--- src/rtl/conv_pkg.sv ---
// rtl/conv_pkg.sv - shared constants and state encoding for the conv frame sequencer
package conv_pkg;

    localparam int WIDTH     = 32;
    localparam int HEIGHT    = 32;
    localparam int K         = 3;
    localparam int OUT_W     = WIDTH - K + 1;
    localparam int OUT_H     = HEIGHT - K + 1;
    localparam int PIX_TOTAL = OUT_W * OUT_H;

    // Counter widths; a single-valued counter still needs one bit
    localparam int K_W  = (K > 1)     ? $clog2(K)     : 1;
    localparam int OC_W = (OUT_W > 1) ? $clog2(OUT_W) : 1;
    localparam int OR_W = (OUT_H > 1) ? $clog2(OUT_H) : 1;

    typedef enum logic [1:0] {
        ST_IDLE  = 2'd0,
        ST_RUN   = 2'd1,
        ST_DRAIN = 2'd2,
        ST_DONE  = 2'd3
    } conv_state_t;

endpackage

--- src/rtl/conv_win_counter.sv ---
// rtl/conv_win_counter.sv - nested kernel/output position counters for the 3x3 window walk
module conv_win_counter
    import conv_pkg::*;
(
    input  logic            clk,
    input  logic            rstb,
    input  logic            clr,
    input  logic            en,
    output logic [OR_W-1:0] out_r,
    output logic [OC_W-1:0] out_c,
    output logic [K_W-1:0]  kr,
    output logic [K_W-1:0]  kc,
    output logic            at_tap_first,
    output logic            at_tap_last,
    output logic            at_frame_last
);

    logic kc_end;
    logic kr_end;
    logic oc_end;
    logic or_end;

    assign kc_end = (kc == K_W'(K - 1));
    assign kr_end = (kr == K_W'(K - 1));
    assign oc_end = (out_c == OC_W'(OUT_W - 1));
    assign or_end = (out_r == OR_W'(OUT_H - 1));

    assign at_tap_first  = (kr == '0) && (kc == '0);
    assign at_tap_last   = kc_end && kr_end;
    assign at_frame_last = at_tap_last && oc_end && or_end;

    // kc innermost, then kr, out_c, out_r; each wraps and carries into the next-outer one
    always_ff @(posedge clk or negedge rstb) begin
        if (!rstb) begin
            kc    <= '0;
            kr    <= '0;
            out_c <= '0;
            out_r <= '0;
        end else if (clr) begin
            kc    <= '0;
            kr    <= '0;
            out_c <= '0;
            out_r <= '0;
        end else if (en) begin
            kc <= kc_end ? '0 : kc + 1'b1;
            if (kc_end) begin
                kr <= kr_end ? '0 : kr + 1'b1;
            end
            if (kc_end && kr_end) begin
                out_c <= oc_end ? '0 : out_c + 1'b1;
            end
            if (kc_end && kr_end && oc_end) begin
                out_r <= or_end ? '0 : out_r + 1'b1;
            end
        end
    end

endmodule

--- src/rtl/conv_seq_ctrl.sv ---
// rtl/conv_seq_ctrl.sv - frame sequencer issuing 3x3 tap reads and MAC-valid pulses
module conv_seq_ctrl
    import conv_pkg::*;
#(
    parameter int ADDR_W   = 10,
    parameter int PIPE_LAT = 2
) (
    input  logic              clk,
    input  logic              rstb,
    input  logic              start,
    input  logic              write_ready,
    output logic              busy,
    output logic              done,
    output logic              rd_en,
    output logic [ADDR_W-1:0] rd_addr,
    output logic              tap_first,
    output logic              tap_last,
    output logic              conv_valid,
    output logic [ADDR_W-1:0] pix_cnt
);

    conv_state_t state;
    conv_state_t state_nxt;

    logic [OR_W-1:0]     out_r;
    logic [OC_W-1:0]     out_c;
    logic [K_W-1:0]      kr;
    logic [K_W-1:0]      kc;
    logic                at_tap_first;
    logic                at_tap_last;
    logic                at_frame_last;
    logic                frame_clr;
    logic [ADDR_W-1:0]   img_row;
    logic [ADDR_W-1:0]   img_col;
    logic [PIPE_LAT-1:0] vld_sr;
    logic [PIPE_LAT-1:0] vld_nxt;

    assign frame_clr = (state == ST_IDLE) && start;

    conv_win_counter u_win (
        .clk          (clk),
        .rstb         (rstb),
        .clr          (frame_clr),
        .en           (rd_en),
        .out_r        (out_r),
        .out_c        (out_c),
        .kr           (kr),
        .kc           (kc),
        .at_tap_first (at_tap_first),
        .at_tap_last  (at_tap_last),
        .at_frame_last(at_frame_last)
    );

    // Address straight from the registered counters so it lines up with rd_en
    assign img_row   = ADDR_W'(out_r) + ADDR_W'(kr);
    assign img_col   = ADDR_W'(out_c) + ADDR_W'(kc);
    assign rd_addr   = img_row * ADDR_W'(WIDTH) + img_col;
    assign tap_first = rd_en && at_tap_first;
    assign tap_last  = rd_en && at_tap_last;

    // Shift-register contents after this cycle's shift; drain ends once it will be empty
    if (PIPE_LAT == 1) begin : g_vld_one
        assign vld_nxt = tap_last;
    end else begin : g_vld_multi
        assign vld_nxt = {vld_sr[PIPE_LAT-2:0], tap_last};
    end

    assign conv_valid = vld_sr[PIPE_LAT-1];

    // State register
    always_ff @(posedge clk or negedge rstb) begin
        if (!rstb) begin
            state <= ST_IDLE;
        end else begin
            state <= state_nxt;
        end
    end

    // Next-state: leave RUN after the frame's final tap, leave DRAIN with the last conv_valid
    always_comb begin
        state_nxt = state;
        case (state)
            ST_IDLE:  if (start) state_nxt = ST_RUN;
            ST_RUN:   if (rd_en && at_frame_last) state_nxt = ST_DRAIN;
            ST_DRAIN: if (vld_nxt == '0) state_nxt = ST_DONE;
            ST_DONE:  state_nxt = ST_IDLE;
            default:  state_nxt = ST_IDLE;
        endcase
    end

    // Outputs: a pixel may only begin when the writer is ready; its later taps never stall
    always_comb begin
        busy  = 1'b0;
        done  = 1'b0;
        rd_en = 1'b0;
        case (state)
            ST_RUN: begin
                busy  = 1'b1;
                rd_en = !at_tap_first || write_ready;
            end
            ST_DRAIN: busy = 1'b1;
            ST_DONE: begin
                busy = 1'b1;
                done = 1'b1;
            end
            default: ;
        endcase
    end

    // Valid pipeline modelling the MAC latency from last tap to result
    always_ff @(posedge clk or negedge rstb) begin
        if (!rstb) begin
            vld_sr <= '0;
        end else begin
            vld_sr <= vld_nxt;
        end
    end

    // Output pixel count, restarted per frame and saturating at the frame total
    always_ff @(posedge clk or negedge rstb) begin
        if (!rstb) begin
            pix_cnt <= '0;
        end else if (frame_clr) begin
            pix_cnt <= '0;
        end else if (conv_valid && (pix_cnt != ADDR_W'(PIX_TOTAL))) begin
            pix_cnt <= pix_cnt + 1'b1;
        end
    end

endmodule

--- config.mk ---
export PLATFORM = asap7
export DESIGN_NAME = conv_seq_ctrl
export DESIGN_NICKNAME = d
export VERILOG_FILES = /design/src/rtl/conv_pkg.sv /design/src/rtl/conv_win_counter.sv /design/src/rtl/conv_seq_ctrl.sv
export SDC_FILE = /design/constraint.sdc
export NUM_CORES = 1
export LEC_CHECK = 0
export BUFFER_PORTS_ARGS = -buffer_cell BUFx4_ASAP7_75t_R
export CAP_MARGIN = 10
export CORE_MARGIN = 1
export CORE_UTILIZATION = 55
export CORNER = TC
export DETAILED_ROUTE_END_ITERATION = 12
export PLACE_DENSITY = 0.78
export SKIP_CTS_REPAIR_TIMING = 1
export SLEW_MARGIN = 0
export SYNTH_ARGS = -nofsm -noshare
export SYNTH_HDL_FRONTEND = slang
export SYNTH_SLANG_ARGS = --single-unit
--- constraint.sdc ---
# times in ps, capacitances in fF
create_clock -name clk -period 610 [get_ports clk]
set_input_delay 91.5 -clock clk [delete_from_list [all_inputs] [get_ports clk]]
set_output_delay 91.5 -clock clk [all_outputs]
set_load 5 [all_outputs]
==> results.toml, run 1 <==
[synth]
netlist-cell-type-count = 32
most_common_library_cells_after_synthesis = "DFFASRHQNx1_ASAP7_75t_R, INVx1_ASAP7_75t_R, AND3x1_ASAP7_75t_R, AO21x1_ASAP7_75t_R, OR3x1_ASAP7_75t_R"
synth_top_area_share_pct = 39.6
post_synth_instance_area_um2 = 26.8
synth.largest_area_cell = "DFFASRHQNx1_ASAP7_75t_R"
synth_ff_type = "DFFASRHQNx1_ASAP7_75t_R"
post_synth.cell_area_avg_um2 = 0.135
synth_top_cells_by_area = "DFFASRHQNx1_ASAP7_75t_R, XNOR2x2_ASAP7_75t_R, INVx1_ASAP7_75t_R"
ys_async_sr_fraction_pct = 100
yosys_reg_bits = 28
yosys_warnings = 1
yosysSeqAreaShare_pct = 39.6
synth_cells = 199

[global_route]
grt_pass1_vias = 1800
track_usage_pct = 7.65
grt_pass1_wl_um = 789
grt_start_max_net_pins = 30
globalRoute.totalOverflow = 0

[drt]
detail_route.wirelength.m2_um = 176
drtAntennaViolNets = 0
m3WireLength_um = 230
vias_per_cell = 6.49
routed-wl-m4_um = 38
initial_drc_count = 33
dr_total_vias = 1928
post-route-drc-count = 0
drt_first_pass_iters = 3
wl_per_cell_um = 1.57
drt-total-wl_um = 465

[timing]
fin_crit_period_ps = 493
timing_worst_slew_pin_value_ps = 217
rsz_0062_raised_after_global_routing = "no"
final_setup_tns_ps = 0
relSlewSlack_pct = 32.2
fmax_mhz = 2030
period_share_pct = 80.9
finClkSkew_ps = 6.02
finalSetupViolations = 0
timing_hold_violations_final = 0
timing_max_transition_violations_final = 0

[setup_path]
critical_path.endpoint_type = "output pin"
worstPathMaxFanout = 9
crit_start = "u_win.out_c[0]"
crit_path_start_kind = "register"
cp_data_required_time_ps = 519
r2r-start = "state[0]"
start_to_end_type_of_the_worst_setup_path = "reg -> out"
data_arrival_critical_path_ps = 402

[power]
comb_power_share_pct = 52.1
power_mw = 0.189
powerDensity_nw_per_um2 = 5950
netSwitchingPower_mw = 0.0832
cell_internal_pwr_mw = 0.106
p_seq_share_pct = 36.1
power.share.clock_pct = 11.8
total_leakage_power_nw = 25.9
switching_share_pct = 44.0
worst_ir_drop_vdd_uv = 1480

[die]
row_count = 25
die_width_um = 8.98
core_area_um2 = 46.7
num_io_pins = 30
start_util_pct = 57.4
dieHeight_um = 8.98
die_area_um2 = 80.6

[placed_design]
dp.cells = 293
place_congestion = 0.541
place.detailed.hpwl_um = 352
port_buffers = 29

[clocking]
cts-buffers-inserted = 3
clk_pin_slew_ps = 49
clk_root_buffer_cell = "BUFx2_ASAP7_75t_R"
cts-htree-levels = 1
tritoncts = "built"
cts.sinks = 28
ctsLongestPathBuffers = 2
worstSkewPairLatency_ps = 53

[outcome]
status = "finished, final reports clean"

[layout]
fin_cells = 297
final_layout_size_suffix_gt1_share_pct = 30.4
final_nets = 254
antenna_diode_count = 0
syn2layout_area_growth_pct = 18.5
fillers = 288

[worst_hold_path]
min_path_type = "in -> async"

[flow_run]
max_cap_violations = 0
logic make-up after synthesis:
family,synth area share (%)
xor+xnor,8.43
compound gates,16.4
fa+ha+maj,1.52
flops,39.6
buf+inv,8.38
simple gates,25.5
other cells,0.163
path summary, 6_finish.rpt:
path / end / slack (ps) / cells past startpoint
setup / recovery: rd_addr[9] / 117 / 7
hold / removal: pix_cnt[6] / 38 / 1
setup reg to reg: u_win.out_r[3] / 279 / 4
hold reg to reg: vld_sr[1] / 46 / 1
max in group asynchronous: u_win.out_c[4] / 543 / 1
min in group clk: vld_sr[1] / 46 / 1
metrics by stage:
| stage | util, % | worst slack (ps) | instance area, um2 | hold WS [ps] |
|---|---|---|---|---|
| 2_1_floorplan | - | 229 | 28.0 | 50.6 |
| 3_3_place_gp | 67.4 | 189 | 31.5 | 51.6 |
| 3_5_place_dp | 67.4 | 184 | 31.5 | 53.1 |
| 4_1_cts | 68.1 | 116 | 31.8 | 39.5 |
| 5_1_grt | 68.1 | 101 | 31.8 | 37.0 |
| 6_report | 68.1 | 117 | 31.8 | 38.4 |
power groups by stage:
stage          Sequential, mW  Combinational (mW)  Clock [mW]
2_1_floorplan          0.0617              0.0816           0
3_3_place_gp           0.0691              0.0981           0
3_5_place_dp           0.0695              0.0985           0
4_1_cts                0.0680              0.0988      0.0230
5_1_grt                0.0693               0.102      0.0244
6_report               0.0682              0.0984      0.0224
cell usage in the layout (no fill, tap or decap), drive strengths merged, types with 5 or more instances in the layout:
master and count:
BUF 32, OR2 5, INV 30, OR3 11, AO21 12, XNOR2 11
AND3 13, NAND2 8, AND4 9, AND2 8, TIEHI 28, NOR2 9
OA21 9, DFFASRHQN 28, OAI21 7
registers in the layout (all words and copies together), names as in the netlist:
name and flops:
pix_cnt 10, u_win.kr 2, vld_sr 2, state 2, u_win.out_c 5, u_win.out_r 5
u_win.kc 2
layout make-up:
| cell class | count | area (um2) | area share (%) |
|---|---|---|---|
| clock buffers | 3 | 0.219 | 0.689 |
| multi-input cells | 129 | 13.9 | 43.8 |
| repair buffers | 29 | 2.96 | 9.32 |
| tie cells | 28 | 1.22 | 3.86 |
| clock inverters | 1 | 0.0729 | 0.230 |
| well taps | 50 | 1.46 | 4.59 |
| flip-flops and latches | 28 | 10.6 | 33.4 |
| inverters | 29 | 1.31 | 4.13 |
routing by layer:
layer	vias up	track usage [%]	share of wire (%)
M4	24	1.31	8.2
M7	-	0	0
M5	0	3.30	4.3
M3	117	15.2	49
M6	0	0	0
M1	736	-	-
M2	1051	17.5	38
worst max-delay path, cell delays in order, from the launching register on:
cell and delay, ps:
DFFASRHQNx1_ASAP7_75t_R 99, NOR2x1_ASAP7_75t_R 26, FAx1_ASAP7_75t_R 40, OR4x1_ASAP7_75t_R 53, OR3x1_ASAP7_75t_R 40, AOI211x1_ASAP7_75t_R 20
XNOR2x2_ASAP7_75t_R 39, BUFx4_ASAP7_75t_R 30
(Power assumes the default switching activity.)
==> inputs of run 2 (changes only) <==
Clock period 610 ps to 470 ps, I/O delays scaled along.
==> run 2 against run 1 <==
  * Cell count rose by 2.0%
  * Sequential share of layout area fell by 0.54 points
  * Via count fell by 0.67%
  * Hold slack got worse by 22 ps
  * Die area did not move
  * Setup slack got worse by 99 ps
  * First-iteration DRC count fell by 24%
  * Core utilization rose by 1.1 points
  * Wire length fell by 0.22%
  * Global-route usage fell by 0.33 points
  * Count of clock-buffer cells in the layout did not move
  * Sequential cell count did not move
  * Critical endpoint unchanged
  * Highest routed layer unchanged
==> results.toml, run 2 (synthesized netlist as in run 1, its figures left out) <==
[clocking]
clk_pin_slew_ps = 49
cts.sinks = 28
cts-htree-levels = 1
clk_root_buffer_cell = "BUFx2_ASAP7_75t_R"
worstSkewPairLatency_ps = 53
ctsLongestPathBuffers = 2
tritoncts = "built"
cts-buffers-inserted = 3

[setup_path]
r2r-start = "u_win.kr[1]"
cpLargestDelayFamily = "simple AND/OR/NAND/NOR gates"
critical_path.reg2reg.endpoint = "u_win.out_c[3]"
critical_path.endpoint_type = "output pin"
start_to_end_type_of_the_worst_setup_path = "reg -> out"
crit_path_top_delay_cell = "DFFASRHQNx1_ASAP7_75t_R"
cp_data_required_time_ps = 400
worstRegToRegCells = 5
crit_chain = "INVx1, FAx1, OR4x1, OR3x1, AOI211x1, XNOR2x2, BUFx4"
data_arrival_critical_path_ps = 382
crit_path_start_kind = "register"
cp_num_buf_inv = 2
worstPathMaxFanout = 5
critPathMaxStageDelay_ps = 81
r2r_setup_slack_ps = 158

[die]
num_io_pins = 30
start_util_pct = 57.4
core_area_um2 = 46.7
die_area_um2 = 80.6
die_width_um = 8.98
row_count = 25
dieHeight_um = 8.98

[outcome]
status = "finished, final reports clean"

[drt]
routed-wl-m4_um = 40
drt-total-wl_um = 464
post-route-drc-count = 0
detail_route.wirelength.m2_um = 173
m3WireLength_um = 232
dr_total_vias = 1915
wl_per_cell_um = 1.53
initial_drc_count = 25
drtAntennaViolNets = 0
uppermost_routed_layer = "M5"
vias_per_cell = 6.32
drt_first_pass_iters = 2

[timing]
fin_ws_ps = 17.6
timing_worst_slew_pin_value_ps = 149
timing_hold_violations_final = 0
fmax_mhz = 2210
relSlewSlack_pct = 53.4
timing_max_transition_violations_final = 0
fin_crit_period_ps = 452
final_setup_tns_ps = 0
finClkSkew_ps = 6.28
finalSetupViolations = 0
final.hold.worst_slack_ps = 16.9
period_share_pct = 96.3
rsz_0062_raised_after_global_routing = "no"

[worst_hold_path]
min_path_type = "in -> async"

[layout]
fin_cells = 303
antenna_diode_count = 0
final_nets = 260
final_layout_size_suffix_gt1_share_pct = 32.0
most_common_cell_after_layout_fill_and_taps_aside = "BUFx4_ASAP7_75t_R"
top_register_by_number_of_flip_flops = "pix_cnt"
max_reg_flops = 10
post-route-util_pct = 69.2
syn2layout_area_growth_pct = 20.5
final_cell_mix = "BUFx4_ASAP7_75t_R, INVx1_ASAP7_75t_R, DFFASRHQNx1_ASAP7_75t_R, TIEHIx1_ASAP7_75t_R"
fillers = 281
layout_top_registers = "pix_cnt x10, u_win.out_c x5, u_win.out_r x5"

[placed_design]
place.detailed.hpwl_um = 352
dp.cells = 295
dp_slack_ps = 75.3
place_congestion = 0.541
port_buffers = 29

[power]
total_leakage_power_nw = 26.8
worst_ir_drop_vdd_uv = 1780
powerDensity_nw_per_um2 = 7820

[global_route]
grt_start_max_net_pins = 29
track_usage_pct = 7.33
globalRoute.totalOverflow = 0
grt_pass1_wl_um = 757
grt_pass1_vias = 1724

[flow_run]
max_cap_violations = 0
==> run 2: per-stage QoR <==
stage | cell area (um2) | power [mW]
floorplan | 28.0 | 0.186
global placement | 31.6 | 0.219
detailed placement | 31.6 | 0.219
CTS | 31.9 | 0.247
global route | 32.3 | 0.262
finish | 32.3 | 0.252
==> run 2: layer usage <==
layer	vias to the layer above	GRT usage, %
M7	-	0
M6	0	0
M5	0	2.91
M4	24	1.31
M3	108	15.0
M2	1035	16.3
M1	748	-
==> run 2: power breakdown <==
group	internal (mW)	switching (mW)	leakage, nW
logic	0.0698	0.0698	22.3
registers	0.0660	0.0177	4.27
clock network	0.00761	0.0215	0.281
total	0.143	0.109	26.8
==> run 2: cell type report <==
cell class                      instances  area [um2]  share of cell area, %
Inverter                               29        1.31                   4.07
Timing Repair Buffer                   35        3.48                   10.8
Sequential cell                        28        10.6                   32.9
Tap cell                               50        1.46                   4.52
Tie cell                               28        1.22                   3.79
Clock inverter                          1      0.0729                  0.226
Multi-Input combinational cell        129        13.9                   43.0
Clock buffer                            3       0.219                  0.678
==> run 2: how the worst max path moves through the flow <==
stage / from / depth (start not counted) / slack (ps) / endpoint
6_report: u_win.kc[1] / 7 / 18 / rd_addr[9]
5_1_grt: u_win.kc[1] / 7 / 2 / rd_addr[9]
4_1_cts: u_win.kc[0] / 7 / 7 / rd_addr[9]
3_5_place_dp: u_win.kc[0] / 7 / 75 / rd_addr[9]
3_3_place_gp: u_win.kc[0] / 7 / 78 / rd_addr[9]
2_1_floorplan: u_win.out_c[0] / 7 / 110 / rd_addr[9]
